**config.mk**
```make
export PLATFORM = asap7
export DESIGN_NAME = lns_gauss_log_unit
export DESIGN_NICKNAME = d
export VERILOG_FILES = /design/src/rtl/lns_pkg.sv /design/src/rtl/lns_phi_rom.sv /design/src/rtl/lns_gauss_log_unit.sv
export SDC_FILE = /design/constraint.sdc
export NUM_CORES = 1
export LEC_CHECK = 0
export BUFFER_PORTS_ARGS = -buffer_cell BUFx2_ASAP7_75t_R
export CORE_ASPECT_RATIO = 0.75
export CORE_MARGIN = 1.2
export CORE_UTILIZATION = 32
export CORNER = BC
export CTS_CLUSTER_DIAMETER = 30
export DETAILED_ROUTE_END_ITERATION = 10
export PLACE_DENSITY = 0.49
export RECOVER_POWER = 25
export SYNTH_ARGS = -nofsm -noshare
export SYNTH_HDL_FRONTEND = slang
export SYNTH_SLANG_ARGS = --single-unit
export TNS_END_PERCENT = 30
```
**constraint.sdc**
```tcl
# times in ps, capacitances in fF
create_clock -name clk -period 445 [get_ports clk]
set_input_delay 66.75 -clock clk [delete_from_list [all_inputs] [get_ports clk]]
set_output_delay 66.75 -clock clk [all_outputs]
set_load 10 [all_outputs]
```
**src/rtl/lns_pkg.sv**
```systemverilog
// Shared LNS types and constants, plus the phi table generators evaluated at elaboration.
// The generators use integer-only fixed-point exp2/log2 so that every tool folds them to constants.
package lns_pkg;

    typedef logic signed [10:0] lns_t;

    localparam int   FRAC_W     = 5;
    localparam lns_t LNS_MAX    = 11'sh3FF;
    localparam lns_t LNS_MIN    = 11'sh400;
    localparam int   ZTHR_DEF   = 512;
    localparam int   ADDR_W_DEF = 6;

    localparam logic [63:0] Q30_ONE = 64'd1 << 30;
    localparam int          LOG_P   = 16;

    // 2^(-a/32) in Q30; the multipliers are 2^(-1/32), 2^(-2/32), ... 2^(-16/32)
    function automatic logic [63:0] exp2_neg_q30(input int a);
        logic [63:0] y;
        y = Q30_ONE;
        if (a[0]) y = (y * 64'd1050733751) >> 30;
        if (a[1]) y = (y * 64'd1028218693) >> 30;
        if (a[2]) y = (y * 64'd984625594) >> 30;
        if (a[3]) y = (y * 64'd902905651) >> 30;
        if (a[4]) y = (y * 64'd759250125) >> 30;
        return y >> (a >> FRAC_W);
    endfunction

    // log2 of a Q30 value by normalise-and-square, LOG_P fraction bits
    function automatic int log2_q30(input logic [63:0] v_in);
        logic [63:0] v;
        int          res;
        v   = v_in;
        res = 0;
        for (int k = 0; k < 40; k++) begin
            if (v >= (Q30_ONE << 1)) begin
                v   = v >> 1;
                res = res + (1 << LOG_P);
            end
            if (v != 64'd0 && v < Q30_ONE) begin
                v   = v << 1;
                res = res - (1 << LOG_P);
            end
        end
        for (int i = LOG_P - 1; i >= 0; i--) begin
            v = (v * v) >> 30;
            if (v >= (Q30_ONE << 1)) begin
                v   = v >> 1;
                res = res + (1 << i);
            end
        end
        return res;
    endfunction

    function automatic int q_round(input int x);
        return (x + (1 << (LOG_P - FRAC_W - 1))) >>> (LOG_P - FRAC_W);
    endfunction

    // sb(a) = log2(1 + 2^a) = a + log2(1 + 2^-a)
    function automatic lns_t lns_sb_entry(input int a);
        int v;
        v = a + q_round(log2_q30(Q30_ONE + exp2_neg_q30(a)));
        return lns_t'(v);
    endfunction

    // db(-a) = log2(1 - 2^-a); the pole at a=0 is pinned to LNS_MIN
    function automatic lns_t lns_db_entry(input int a);
        int v;
        if (a == 0) begin
            v = int'(LNS_MIN);
        end else begin
            v = q_round(log2_q30(Q30_ONE - exp2_neg_q30(a)));
            if (v < int'(LNS_MIN)) v = int'(LNS_MIN);
        end
        return lns_t'(v);
    endfunction

endpackage

```
**src/rtl/lns_phi_rom.sv**
```systemverilog
// Synchronous dual-read sb/db table: e0 = entry idx, e1 = entry idx+1 (clamped at the last entry).
// One-cycle read latency; en freezes the outputs while the pipeline is stalled.
module lns_phi_rom
    import lns_pkg::*;
#(
    parameter int ADDR_W = ADDR_W_DEF
) (
    input  logic              clk,
    input  logic              en,
    input  logic [ADDR_W-1:0] idx,
    input  logic              sel_sb,
    output lns_t              e0,
    output lns_t              e1
);

    localparam int DEPTH   = 1 << ADDR_W;
    localparam int STEP_SH = 9 - ADDR_W;

    lns_t sb_tab [DEPTH];
    lns_t db_tab [DEPTH];

    for (genvar k = 0; k < DEPTH; k++) begin : g_tab
        localparam lns_t SB_K = lns_sb_entry(k << STEP_SH);
        localparam lns_t DB_K = lns_db_entry(k << STEP_SH);
        assign sb_tab[k] = SB_K;
        assign db_tab[k] = DB_K;
    end

    logic [ADDR_W-1:0] idx1;
    lns_t              e0_d, e1_d, e0_q, e1_q;

    always_comb begin
        idx1 = (idx == ADDR_W'(DEPTH - 1)) ? idx : idx + 1'b1;
        e0_d = e0_q;
        e1_d = e1_q;
        if (en) begin
            e0_d = sel_sb ? sb_tab[idx]  : db_tab[idx];
            e1_d = sel_sb ? sb_tab[idx1] : db_tab[idx1];
        end
    end

    always_ff @(posedge clk) begin
        e0_q <= e0_d;
        e1_q <= e1_d;
    end

    assign e0 = e0_q;
    assign e1 = e1_q;

endmodule

```
**src/rtl/lns_gauss_log_unit.sv**
```systemverilog
// LNS add/sub back end r = w + phi(z): classify, table read, interpolate/saturate; 3 cycles, 1/clk, stall-in-place.
// LNS_INTERP_EN adds linear interpolation between adjacent table entries; otherwise phi is the lower entry.
module lns_gauss_log_unit
    import lns_pkg::*;
#(
    parameter int ADDR_W = ADDR_W_DEF,
    parameter int ZTHR   = ZTHR_DEF
) (
    input  logic               clk,
    input  logic               n_rst,
    input  logic               in_valid,
    output logic               in_ready,
    input  logic signed [10:0] w,
    input  logic signed [10:0] z,
    input  logic               z_s,
    output logic               out_valid,
    input  logic               out_ready,
    output logic signed [10:0] r,
    output logic               r_zero,
    output logic               r_ovf
);

    localparam int FR_W = 9 - ADDR_W;

    logic               adv;
    logic [10:0]        a_in;
    logic               big_in, dz0_in;

    logic               s1_vld_d, s1_vld_q, s1_sb_d, s1_sb_q, s1_big_d, s1_big_q, s1_dz0_d, s1_dz0_q;
    logic signed [10:0] s1_w_d, s1_w_q;
    logic [10:0]        s1_a_d, s1_a_q;

    logic               s2_vld_d, s2_vld_q, s2_sb_d, s2_sb_q, s2_big_d, s2_big_q, s2_dz0_d, s2_dz0_q;
    logic signed [10:0] s2_w_d, s2_w_q;
    logic [10:0]        s2_a_d, s2_a_q;

    logic               out_vld_d, out_vld_q, r_zero_d, r_zero_q, r_ovf_d, r_ovf_q;
    logic signed [10:0] r_d, r_q;

    lns_t               e0, e1;
    logic signed [11:0] phi_lut, phi, sum;

    lns_phi_rom #(.ADDR_W(ADDR_W)) u_rom (
        .clk    (clk),
        .en     (adv),
        .idx    (s1_a_q[8:FR_W]),
        .sel_sb (s1_sb_q),
        .e0     (e0),
        .e1     (e1)
    );

`ifdef LNS_INTERP_EN
    logic [FR_W-1:0]    frac;
    logic signed [11:0] diff;
    logic signed [15:0] prod;

    // arithmetic shift of the signed product floors toward -inf
    always_comb begin
        frac    = s2_a_q[FR_W-1:0];
        diff    = 12'(e1) - 12'(e0);
        prod    = 16'(diff) * 16'($signed({1'b0, frac}));
        phi_lut = 12'(e0) + 12'(prod >>> FR_W);
    end
`else
    logic unused_e1;
    assign unused_e1 = ^e1;
    assign phi_lut   = 12'(e0);
`endif

    assign adv       = !out_vld_q || out_ready;
    assign in_ready  = adv;
    assign out_valid = out_vld_q;
    assign r         = r_q;
    assign r_zero    = r_zero_q;
    assign r_ovf     = r_ovf_q;

    always_comb begin
        a_in   = z[10] ? (~z + 11'd1) : z;
        big_in = (a_in >= 11'(ZTHR));
        dz0_in = !z_s && (z == '0);
    end

    always_comb begin
        phi = s2_big_q ? (s2_sb_q ? $signed({1'b0, s2_a_q}) : 12'sd0) : phi_lut;
        sum = 12'(s2_w_q) + phi;
    end

    always_comb begin
        s1_vld_d = s1_vld_q; s1_w_d = s1_w_q; s1_a_d = s1_a_q;
        s1_sb_d  = s1_sb_q;  s1_big_d = s1_big_q; s1_dz0_d = s1_dz0_q;
        s2_vld_d = s2_vld_q; s2_w_d = s2_w_q; s2_a_d = s2_a_q;
        s2_sb_d  = s2_sb_q;  s2_big_d = s2_big_q; s2_dz0_d = s2_dz0_q;
        out_vld_d = out_vld_q; r_d = r_q; r_zero_d = r_zero_q; r_ovf_d = r_ovf_q;
        if (adv) begin
            s1_vld_d = in_valid; s1_w_d = w; s1_a_d = a_in;
            s1_sb_d  = z_s;      s1_big_d = big_in; s1_dz0_d = dz0_in;
            s2_vld_d = s1_vld_q; s2_w_d = s1_w_q; s2_a_d = s1_a_q;
            s2_sb_d  = s1_sb_q;  s2_big_d = s1_big_q; s2_dz0_d = s1_dz0_q;
            out_vld_d = s2_vld_q;
            r_zero_d  = 1'b0;
            r_ovf_d   = 1'b0;
            // exact cancellation wins over the pole entry and any saturation
            if (s2_dz0_q) begin
                r_d      = LNS_MIN;
                r_zero_d = 1'b1;
            end else if (sum > 12'sd1023) begin
                r_d     = LNS_MAX;
                r_ovf_d = 1'b1;
            end else if (sum < -12'sd1024) begin
                r_d     = LNS_MIN;
                r_ovf_d = 1'b1;
            end else begin
                r_d = sum[10:0];
            end
        end
    end

    always_ff @(posedge clk) begin
        if (!n_rst) begin
            s1_vld_q <= 1'b0; s1_w_q <= '0; s1_a_q <= '0;
            s1_sb_q  <= 1'b0; s1_big_q <= 1'b0; s1_dz0_q <= 1'b0;
            s2_vld_q <= 1'b0; s2_w_q <= '0; s2_a_q <= '0;
            s2_sb_q  <= 1'b0; s2_big_q <= 1'b0; s2_dz0_q <= 1'b0;
            out_vld_q <= 1'b0; r_q <= '0; r_zero_q <= 1'b0; r_ovf_q <= 1'b0;
        end else begin
            s1_vld_q <= s1_vld_d; s1_w_q <= s1_w_d; s1_a_q <= s1_a_d;
            s1_sb_q  <= s1_sb_d;  s1_big_q <= s1_big_d; s1_dz0_q <= s1_dz0_d;
            s2_vld_q <= s2_vld_d; s2_w_q <= s2_w_d; s2_a_q <= s2_a_d;
            s2_sb_q  <= s2_sb_d;  s2_big_q <= s2_big_d; s2_dz0_q <= s2_dz0_d;
            out_vld_q <= out_vld_d; r_q <= r_d; r_zero_q <= r_zero_d; r_ovf_q <= r_ovf_d;
        end
    end

endmodule
```
======== Word level (Yosys, flattened, before mapping) ========
Memory sizes are Yosys's and may differ from the RTL's.
Index checks and enable logic that the tools add are counted.
storage, ports and cells
  flip-flop bits (word level) ............. 77
  memories kept ........................... 2
  memory bits (read-only) ................. 1,408
  output and inout port bits .............. 15
  bits of input ports ..................... 27
memories
  name             words  bits a word  rd ports  clocked after Yosys merged registers in  wr ports  line               RTL
  (no name shown)  64     11           1         0                                        0         lns_phi_rom.sv:37  e0_d = sel_sb ? sb_tab[idx] : db_tab[idx];
  (no name shown)  64     11           1         0                                        0         lns_phi_rom.sv:37
cells by class
  reductions and logical operators ........ 5
  muxes and demuxes ....................... 15
  magnitude comparators ................... 4
  bitwise operators ....................... 2
  add/sub/neg operators ................... 2
operator list
  operator                                                              count
  2-to-1 mux 11 bit                                                     10
  adder 11 x 12 -> 12 bit                                               1
  greater-than comparator 12 x 11 -> 1 bit (second input constant)      1
  less-than comparator 12 x 11 -> 1 bit (second input constant)         1
  2-to-1 mux 12 bit                                                     1
  adder 11 x 1 -> 11 bit (second input constant)                        1
  greater-or-equal comparator 11 x 10 -> 1 bit (second input constant)  1
  logical NOT 11 bit                                                    1
  inverter 11 bit                                                       1
  greater-or-equal comparator 7 bit (second input constant)             1
  inverter 6 -> 7 bit                                                   1
  2-to-1 mux 1 bit                                                      4
  logical NOT 1 bit                                                     2
  logical AND 1 bit                                                     1
  logical OR 1 bit                                                      1

======== Longest topological paths before layout ========
Gate-level depths: netlist of the first run.
  depth in word-level cells ............... 7
  gate-level depth with buffers ........... 15
  depth with buffers taken out ............ 13

======== Hierarchy ========
A second synthesis of the first run with hierarchy kept.
second synthesis, totals
  cells, all modules ...................... 682
  area, all modules ....................... 82.056 sq um
modules (own cells, without submodules)
  module              seq. area each (sq um)  cells an instance  area an instance (sq um)  times used
  lns_gauss_log_unit  19.246                  420                53.130                    1
  lns_phi_rom         6.415                   262                28.927                    1

======== Worst setup path after synthesis of the first run ========
Ideal clock, no wire load.
  path type ............................... register to register
  start point ............................. register s2_sb_q
  end point ............................... register r_q[8], in the netlist r[8]
  stages on the path, launching flop included .. 15
  arrival time ............................ 339.0 ps
  setup time .............................. 6.9 ps
  path buffers ............................ 1
  clock period less this slack ............ 345.9 ps
  setup slack ............................. 99.1 ps
  cells stage by stage .................... DFFHQNx1 -> BUFx6f -> OR4x1 -> OA31x2 -> INVx1 -> FAx1 -> OA211x2 -> AOI21x1 -> AO31x2 -> AO31x2 -> AO21x1 -> XNOR2x2 -> OR3x2 -> OA211x2 -> OA21x2
on the way
  longest elaborated chain between the ends .. 7
  elaborated cells between the ends (all ways) .. 8
  classes of those cells .................. 1 x add/sub; 2 x order compare; 5 x mux
RTL lines
  item                                   line                       RTL
  start: declaration                     lns_gauss_log_unit.sv:33   logic s2_vld_d, s2_vld_q, s2_sb_d, s2_sb_q, s2_big_d, s2_big_q, s2_dz0_d, s2_dz0_q;
  start signal: assignment               lns_gauss_log_unit.sv:129  s2_sb_q <= s2_sb_d; s2_big_q <= s2_big_d; s2_dz0_q <= s2_dz0_d;
  2-to-1 mux 11 bit *                    lns_gauss_log_unit.sv:84   phi = s2_big_q ? (s2_sb_q ? $signed({1'b0, s2_a_q}) : 12'sd0) : phi_lut;
  2-to-1 mux 12 bit *                    lns_gauss_log_unit.sv:84
  adder 11 x 12 -> 12 bit *              lns_gauss_log_unit.sv:85   sum = 12'(s2_w_q) + phi;
  less-than comparator 12 x 11 -> 1 bit  lns_gauss_log_unit.sv:109  end else if (sum < -12'sd1024) begin
  2-to-1 mux 11 bit                      lns_gauss_log_unit.sv:109
  2-to-1 mux 11 bit *                    lns_gauss_log_unit.sv:106  end else if (sum > 12'sd1023) begin
  2-to-1 mux 11 bit *                    lns_gauss_log_unit.sv:103  if (s2_dz0_q) begin
  end signal: assignment                 lns_gauss_log_unit.sv:130  out_vld_q <= out_vld_d; r_q <= r_d; r_zero_q <= r_zero_d; r_ovf_q <= r_ovf_d;
  end: declaration                       lns_gauss_log_unit.sv:38   logic signed [10:0] r_d, r_q;
Mark *: on every way between the ends. The rest lies on a longest branch, timed or not.
A chain may end at the register's enable or synchronous reset.

======== Worst setup path in the final report of the first run ========
Ends and elaborated chain as after synthesis.

==> qor.csv, run 1 <==
stage,metric,value,unit
outcome,status,completed,
synth,"count leader, synth",DFFHQNx1,
sta,Fmax,2.62,GHz
die,Chip Height,14.9,um
die,die width,19.0,um
setup_path,CP peak stage delay,64,ps
grt,number of global-route vias before repair,4336,
min_path,Hold Startpoint,w[10],
routing,routed wire length on M4,77,um
setup_path,FF-to-FF Start,s2_sb_q,
setup_path,Max Fanout on Critical Path,13,
grt,global route total overflow,0,
placement,gpl congestion,0.532,
die,Initial Util,33.0,%
clock_network,CTS tree,done,
sta,setup TNS,0,ps
power_and_ir_drop,maximum VDD drop,0.00314,V
sta,RSZ-0062 raised after global routing,false,
power_and_ir_drop,pwr dens,11300,nW/um^2
routing,M2 wire length,677,um
synth,most frequent cells after synthesis,"DFFHQNx1, INVx1, OA211x2",
cells_and_area,multi-input gate area in the final layout,37.7,sq um
grt,largest net degree at the start of global routing,64,
cells_and_area,register area,22.5,sq um
routing,initial DRC count,78,
power_and_ir_drop,Tot Pwr,0.804,mW
synth,Synth area leaders,"DFFHQNx1, OA211x2, NAND2x1, OA21x2, INVx1",
grt,gr usage total,6.00,%
die,DIE AREA,282,sq um
clock_network,cells resized by post-CTS repair,0,
routing,routed len/inst,2.14,um
routing,Post-Route WL,1370,um
routing,vias per inst,7.42,
synth,#FFs+latches synth,77,
setup_path,Critical path buffers and inverters,1,
clock_network,CTS Buf Count,9,
routing,router iterations before antenna repair,3,
die,# IOs,42,
placement,port buffer count,41,
setup_path,CP Launch Type,register,
sta,"Period Utilization, post-route",85.9,%
power_and_ir_drop,LEAKAGE,44.7,nW
sta,worst slew pin tran,153,ps
setup_path,"Req. time, crit path",493,ps
routing,M3 wire len,590,um
cells_and_area,Area Overhead vs Synth,7.69,%
synth,Post-synth top flop,DFFHQNx1,
placement,DP HPWL,1000,um
routing,Post-DRT Antenna Nets,0,
synth,post-synthesis sequential area ratio,33.9,%
clock_network,Max Root-Sink Buffers,2,
sta,Layout Skew,3.78,ps
setup_path,CP endpoint kind,register,
clock_network,CTS H-tree depth,3,
sta,hold slack final,34.7,ps
setup_path,Worst R2R Setup Slack,63,ps
min_path,hold crit path type,input pin to register,
synth,post-synth cell types,39,
sta,"Hold Vio Cnt, Final",0,
cells_and_area,ant diodes,0,
synth,post-synth top area share,33.9,%
cells_and_area,fillers,969,
synth,Post-Synthesis Cells,529,
sta,Slew Limit Fails,0,
synth,mean post-synth cell area,0.125,sq um
synth,Syn Nets,557,
clock_network,clock net sink count,77,
run,max_cap viols,0,
clock_network,CTS root buf,BUFx4,
setup_path,worst-path cell chain,OR4x1 > OA31x2 > INVx1 > FAx1 > OA211x2 > AOI21x1 > AO31x2 > AO31x2 > AO21x1 > XNOR2x2 > OR3x2 > OA211x2 > OA21x2,
synth,cell taking the most area after synthesis,DFFHQNx1,
setup_path,WS Path Type,register to register,
synth,synth warn,1,
cells_and_area,fin nets,574,
clock_network,setup bufs post-CTS,0,
clock_network,clock transition at the registers of the reported paths,22,ps
setup_path,worst r2r dst,r[8],
die,CORE AREA,201,sq um
sta,Worst slew margin,52.1,%
cells_and_area,Util after Layout,35.5,%
sta,minimum clock period,382,ps
routing,DRC violations left,0,
synth,Synth async-reset ratio,0,%
routing,vias post-DR,4754,
setup_path,R2R cell count,13,
min_path,Hold Crit Depth,2,
die,row count,45,
setup_path,Critical Path Slowest Stage Cell,DFFHQNx1,
synth,Netlist Area Pre-Place,66.2,sq um
clock_network,clock latency on the worst-skew pair,50,ps
sta,Final setup viols,0,
min_path,hold endpoint,s1_w_q[10],
grt,first-pass GRT wire length,2180,um
setup_path,crit path DAT,431,ps
setup_path,CP top delay family,compound AO/OA/AOI/OAI gates,
cells_and_area,share of cells above drive strength 1,41.2,%
clock_network,hold_buf cts,0,
[placed cells by master, fill, tap and decap left out, drive strengths merged, types with 2 or more instances in the layout]
cell / n
AO32: 10
INV: 70
OA21: 29
DFFHQN: 77
AND4: 3
OA31: 4
BUF: 56
AO221: 6
AOI21: 7
XOR2: 6
OAI21: 10
OA22: 5
OR2: 9
AND2: 14
NAND2: 59
AO21: 25
OA211: 63
AND3: 17
MAJ: 7
NOR2: 11
OA33: 2
OR4: 6
XNOR2: 16
OR3: 28
AO31: 2
OA222: 2
[worst max-delay path by stage]
stage | start | slack, ps | depth (start not counted) | end
floorplan | s2_sb_q | 99 | 14 | r[8]
global placement | s2_sb_q | 66 | 13 | r[8]
detailed placement | s2_sb_q | 60 | 13 | r[8]
CTS | s2_sb_q | 64 | 13 | r[8]
global route | s2_sb_q | 51 | 13 | r[8]
finish | s2_sb_q | 63 | 13 | r[8]
[logic make-up (layout without fill, tap and decap cells)]
group | count (synthesis) | count (layout) | synth area share [%]
compound gates | 168 | 168 | 29.7
xor+xnor | 22 | 22 | 5.33
fa+ha+maj | 8 | 8 | 1.70
buf+inv | 105 | 127 | 9.12
flops | 77 | 77 | 33.9
simple gates | 149 | 149 | 20.2
[metal layers]
metal	up-vias	share of wire (%)	track usage, %
M1	1880	-	-
M2	2670	49	15.6
M3	177	43	10.2
M4	27	5.6	2.06
M5	0	2.0	1.54
M6	0	0	0
M7	-	0	0
[sequential cells by signal (all words and copies together), names as in the netlist, 11 cells and up]
| signal | flops |
|---|---|
| r | 11 |
| s1_a_q | 11 |
| s1_w_q | 11 |
| s2_a_q | 11 |
| s2_w_q | 11 |
| u_rom.e0 | 11 |
[layout make-up]
cell class                      instances  share of cell area [%]
Timing Repair Buffer                   44                    4.56
Tap cell                               90                    3.68
Clock buffer                           12                    2.23
Multi-Input combinational cell        347                    53.0
Clock inverter                          4                   0.900
Inverter                               67                    4.15
Sequential cell                        77                    31.5
[where the power goes]
part           switching (mW)  total [mW]  leakage, nW  internal (mW)
sequential             0.0289       0.331         12.3          0.302
combinational           0.139       0.270         30.7          0.131
clock                   0.107       0.204         1.66         0.0968
[stage by stage]
| step | worst slack, ps | instances | instance area [sq um] |
|---|---|---|---|
| floorplan | 99.1 | 529 | 66.2 |
| global placement | 65.9 | 625 | 69.0 |
| detailed placement | 60.3 | 625 | 69.0 |
| CTS | 63.9 | 641 | 71.3 |
| global route | 51.1 | 641 | 71.3 |
| finish | 62.9 | 641 | 71.3 |
Power figures use the tool's default switching activity.
==> run 2, diff against run 1 <==
--- a/config.mk
+++ b/config.mk
@@ -13,7 +13,7 @@
 export CTS_CLUSTER_DIAMETER = 30
 export DETAILED_ROUTE_END_ITERATION = 10
 export PLACE_DENSITY = 0.49
-export RECOVER_POWER = 25
+export RECOVER_POWER = 100
 export SYNTH_ARGS = -nofsm -noshare
 export SYNTH_HDL_FRONTEND = slang
 export SYNTH_SLANG_ARGS = --single-unit
==> qor.csv, run 2 (synthesis results as in run 1) <==
stage,metric,value,unit
outcome,status,completed,
placement,DP HPWL,1000,um
routing,DRC violations left,0,
setup_path,CP Launch Type,register,
sta,Slew Limit Fails,0,
die,CORE AREA,201,sq um
sta,minimum clock period,390,ps
setup_path,CP endpoint kind,register,
power_and_ir_drop,Sw Share,34.1,%
die,Chip Height,14.9,um
cells_and_area,fillers,972,
clock_network,setup bufs post-CTS,0,
clock_network,CTS H-tree depth,3,
clock_network,CTS root buf,BUFx4,
routing,Post-DRT Antenna Nets,0,
setup_path,worst-path cell chain,OR4x1 > OA31x2 > INVx1 > FAx1 > OA211x2 > AOI21x1 > AO31x2 > AO31x2 > AO21x1 > XNOR2x2 > OR3x1 > OA211x2 > OA21x2,
cells_and_area,"most common cell after layout, fill and taps aside",DFFHQNx1,
sta,Fmax,2.56,GHz
power_and_ir_drop,power share of the clock group,25.3,%
clock_network,clock transition at the registers of the reported paths,22,ps
setup_path,CP peak stage delay,64,ps
setup_path,Critical path buffers and inverters,1,
power_and_ir_drop,switching pwr,0.274,mW
sta,Worst slew margin,52.1,%
routing,routed wire length on M4,77,um
clock_network,Max Root-Sink Buffers,2,
placement,port buffer count,41,
power_and_ir_drop,Combinational Power Share,33.5,%
cells_and_area,ant diodes,0,
sta,"Hold Vio Cnt, Final",0,
setup_path,Critical Path Slowest Stage Cell,DFFHQNx1,
routing,vias post-DR,4751,
power_and_ir_drop,Tot Pwr,0.804,mW
grt,largest net degree at the start of global routing,64,
power_and_ir_drop,pwr dens,11300,nW/um^2
routing,M3 wire len,591,um
clock_network,CTS Buf Count,9,
routing,Post-Route WL,1370,um
sta,RSZ-0062 raised after global routing,false,
die,die width,19.0,um
clock_network,clock latency on the worst-skew pair,50,ps
cells_and_area,multi-input gate area in the final layout,37.7,sq um
cells_and_area,register area,22.5,sq um
clock_network,CTS tree,done,
sta,setup TNS,0,ps
sta,Layout Skew,3.78,ps
cells_and_area,fin nets,574,
setup_path,Worst R2R Setup Slack,55,ps
sta,worst slew pin tran,153,ps
setup_path,CP top delay family,compound AO/OA/AOI/OAI gates,
routing,initial DRC count,78,
power_and_ir_drop,LEAKAGE,44.5,nW
cells_and_area,"commonest non-fill, non-tap cells in the layout","DFFHQNx1, INVx1, OA211x2",
routing,router iterations before antenna repair,3,
setup_path,crit path DAT,438,ps
grt,global route total overflow,0,
die,Initial Util,33.0,%
cells_and_area,Area Overhead vs Synth,7.60,%
grt,first-pass GRT wire length,2180,um
grt,number of global-route vias before repair,4336,
setup_path,Max Fanout on Critical Path,13,
routing,routed len/inst,2.14,um
routing,vias per inst,7.41,
die,DIE AREA,282,sq um
power_and_ir_drop,maximum VDD drop,0.00314,V
setup_path,"Req. time, crit path",493,ps
cells_and_area,share of cells above drive strength 1,41.0,%
setup_path,WS Path Type,register to register,
sta,Final setup viols,0,
clock_network,hold_buf cts,0,
min_path,hold crit path type,input pin to register,
power_and_ir_drop,P_int,0.530,mW
run,max_cap viols,0,
placement,gpl congestion,0.532,
clock_network,cells resized by post-CTS repair,0,
die,row count,45,
power_and_ir_drop,Seq pwr share,41.2,%
clock_network,clock net sink count,77,
die,# IOs,42,
sta,"Period Utilization, post-route",87.6,%
routing,M2 wire length,676,um
grt,gr usage total,6.00,%
[run 2: power groups by stage]
| stage | Combinational [mW] | Sequential, mW | Clock, mW |
|---|---|---|---|
| global route | 0.282 | 0.333 | 0.214 |
| finish | 0.269 | 0.331 | 0.204 |
| floorplan | 0.248 | 0.330 | 0 |
| global placement | 0.270 | 0.341 | 0 |
| detailed placement | 0.271 | 0.341 | 0 |
| CTS | 0.271 | 0.331 | 0.206 |
[run 2: worst reg2reg max path: stages (launching register included)]
cell	delay (ps)
DFFHQNx1	64
OR4x1	36
OA31x2	24
INVx1	10
FAx1	20
OA211x2	34
AOI21x1	15
AO31x2	20
AO31x2	19
AO21x1	15
XNOR2x2	36
OR3x1	41
OA211x2	38
OA21x2	17
[run 2: cell type report]
cell class,count,area share (%)
clock inverter,4,0.901
inverter,67,4.16
multi-input combinational,347,53.0
tap,90,3.69
clock buffer,12,2.23
timing repair buffer,44,4.51
sequential,77,31.5
[run 2: layer usage]
layer,up-vias,global-route usage [%],share of wire (%)
M1,1880,-,-
M4,27,2.06,5.6
M5,0,1.54,2.0
M3,175,10.2,43
M2,2669,15.6,49
M7,-,0,0
M6,0,0,0
[run 2: path summary, 6_finish.rpt]
check | from | endpoint | cells after the start
max | s2_sb_q | r[8] | 13
max reg2reg | s2_sb_q | r[8] | 13
min reg2reg | u_rom.e0[9] | u_rom.e0[9] | 1
min | w[10] | s1_w_q[10] | 2
[run 2: metrics by stage]
step	cell area (sq um)	hold slack [ps]	utilization (%)	cells	setup slack, ps
after detailed placement	69.0	35.5	34.4	625	60.3
after global routing	71.2	31.4	35.5	641	42.8
final	71.2	34.7	35.5	641	55.0
after floorplan	66.2	33.5	-	529	99.1
after CTS	71.3	33.2	35.5	641	63.9
after global placement	69.0	36.2	34.4	625	65.9
==> run 3, diff against run 2 <==
--- a/config.mk
+++ b/config.mk
@@ -10,10 +10,12 @@
 export CORE_MARGIN = 1.2
 export CORE_UTILIZATION = 32
 export CORNER = BC
+export CTS_BUF_LIST = BUFx4_ASAP7_75t_R BUFx8_ASAP7_75t_R
 export CTS_CLUSTER_DIAMETER = 30
 export DETAILED_ROUTE_END_ITERATION = 10
 export PLACE_DENSITY = 0.49
 export RECOVER_POWER = 100
+export SKIP_CTS_REPAIR_TIMING = 1
 export SYNTH_ARGS = -nofsm -noshare
 export SYNTH_HDL_FRONTEND = slang
 export SYNTH_SLANG_ARGS = --single-unit
==> constraint.sdc (replaced) <==
# times in ps, capacitances in fF
create_clock -name clk -period 397 [get_ports clk]
set_input_delay 59.55 -clock clk [delete_from_list [all_inputs] [get_ports clk]]
set_output_delay 59.55 -clock clk [all_outputs]
set_load 10 [all_outputs]
==> qor.csv, run 3 (synthesis results as in run 1) <==
stage,metric,value,unit
routing,vias per inst,7.30,
routing,vias post-DR,4688,
setup_path,R2R cell count,13,
sta,Fmax,2.68,GHz
cells_and_area,Final Instance Area,70.6,sq um
sta,worst slew pin tran,229,ps
die,Initial Util,33.0,%
placement,Placed Instances,628,
cells_and_area,"commonest non-fill, non-tap cells in the layout","DFFHQNx1, INVx1, OA211x2",
clock_network,CTS root buf,BUFx4,
setup_path,worst r2r dst,r[8],
power_and_ir_drop,LEAKAGE,44.2,nW
power_and_ir_drop,P_int,0.558,mW
setup_path,Max Fanout on Critical Path,12,
sta,RSZ-0062 raised after global routing,false,
power_and_ir_drop,power share of the clock group,20.6,%
grt,global route total overflow,0,
placement,port buffer count,41,
power_and_ir_drop,Combinational Power Share,35.7,%
sta,Slew Limit Fails,0,
setup_path,"Req. time, crit path",444,ps
power_and_ir_drop,maximum VDD drop,0.00397,V
power_and_ir_drop,Seq pwr share,43.7,%
routing,routed len/inst,2.12,um
routing,Post-Route WL,1360,um
clock_network,CTS tree,done,
grt,gr usage total,5.89,%
sta,"Hold Vio Cnt, Final",0,
min_path,hold endpoint,s1_vld_q,
sta,"Period Utilization, post-route",93.9,%
die,DIE AREA,282,sq um
clock_network,Max Root-Sink Buffers,2,
setup_path,crit path DAT,420,ps
cells_and_area,Area Overhead vs Synth,6.70,%
placement,pre-CTS WS,27.1,ps
placement,DP HPWL,979,um
min_path,hold crit path type,input pin to register,
clock_network,CTS H-tree depth,3,
sta,Worst slew margin,28.6,%
sta,minimum clock period,373,ps
grt,first-pass GRT wire length,2150,um
cells_and_area,filler-free cell count of the finished design,642,
cells_and_area,share of cells above drive strength 1,40.9,%
die,# IOs,42,
die,CORE AREA,201,sq um
min_path,Hold Crit Depth,2,
grt,largest net degree at the start of global routing,77,
sta,hold slack final,28.6,ps
min_path,Hold Startpoint,in_valid,
routing,DRC violations left,0,
setup_path,CP endpoint kind,register,
clock_network,clock net sink count,77,
die,Chip Height,14.9,um
routing,initial DRC count,118,
power_and_ir_drop,switching pwr,0.292,mW
sta,Final setup viols,0,
grt,number of global-route vias before repair,4254,
outcome,status,completed,
cells_and_area,"most common cell after layout, fill and taps aside",DFFHQNx1,
clock_network,clock latency on the worst-skew pair,49,ps
power_and_ir_drop,pwr dens,12000,nW/um^2
setup_path,Worst R2R Setup Slack,24,ps
sta,slack of the critical path,24.2,ps
sta,setup TNS,0,ps
run,max_cap viols,0,
placement,Area after DPL,69.4,sq um
die,die width,19.0,um
cells_and_area,Util after Layout,35.2,%
clock_network,clock transition at the registers of the reported paths,20,ps
setup_path,FF-to-FF Start,s2_big_q,
setup_path,WS Path Type,register to register,
cells_and_area,ant diodes,0,
routing,router iterations before antenna repair,4,
placement,gpl congestion,0.520,
die,row count,45,
routing,Post-DRT Antenna Nets,0,
power_and_ir_drop,Tot Pwr,0.850,mW
setup_path,CP Launch Type,register,
power_and_ir_drop,Sw Share,34.4,%
clock_network,CTS Buf Count,9,
sta,Layout Skew,3.94,ps
cells_and_area,fin nets,577,
==> run 3: changes by cell type in the layout (fill, tap and decap cells not counted), sizes merged <==
cell	delta
BUF	+1
CKINVDC	-1
INV	+1
==> run 3: how the worst max path moves through the flow <==
| stage | startpoint | end | slack (ps) | cells past startpoint |
|---|---|---|---|---|
| after floorplan | s2_sb_q | r[8] | 51 | 14 |
| after CTS | s2_big_q | r[8] | 32 | 13 |
| after global placement | s2_big_q | r[8] | 32 | 13 |
| after detailed placement | s2_big_q | r[8] | 27 | 13 |
| after global routing | s2_big_q | r[8] | 11 | 13 |
| final | s2_big_q | r[8] | 24 | 13 |
==> run 3: metal layers <==
metal	track usage, %	wire, um	up-vias
M5	1.57	31	0
M3	10.0	584	203
M4	2.28	102	32
M6	0	0	0
M1	-	-	1884
M7	0	0	-
M2	15.1	643	2569
==> run 3: layout make-up <==
type | count | area (sq um)
clock buffer | 10 | 1.09
timing repair buffer | 47 | 3.46
inverter | 67 | 2.95
multi-input combinational | 347 | 37.7
clock inverter | 4 | 0.306
fill | 981 | 130
tap | 90 | 2.62
sequential | 77 | 22.5
==> run 3: power by group through the flow <==
stage	Combinational (mW)	Sequential, mW	Clock, mW
2_1_floorplan	0.278	0.370	0
3_3_place_gp	0.304	0.382	0
3_5_place_dp	0.305	0.381	0
4_1_cts	0.305	0.371	0.179
5_1_grt	0.317	0.373	0.188
6_report	0.304	0.371	0.175
==> run 3: critical path, stage by stage, from the launching register on <==
cell      delay (ps)
DFFHQNx1          54
OR4x1             30
OA31x2            23
INVx1             10
FAx1              21
OA211x2           34
AOI21x1           15
AO31x2            19
AO31x2            19
AO21x1            15
XNOR2x2           35
OR3x1             40
OA211x2           37
OA21x2            17
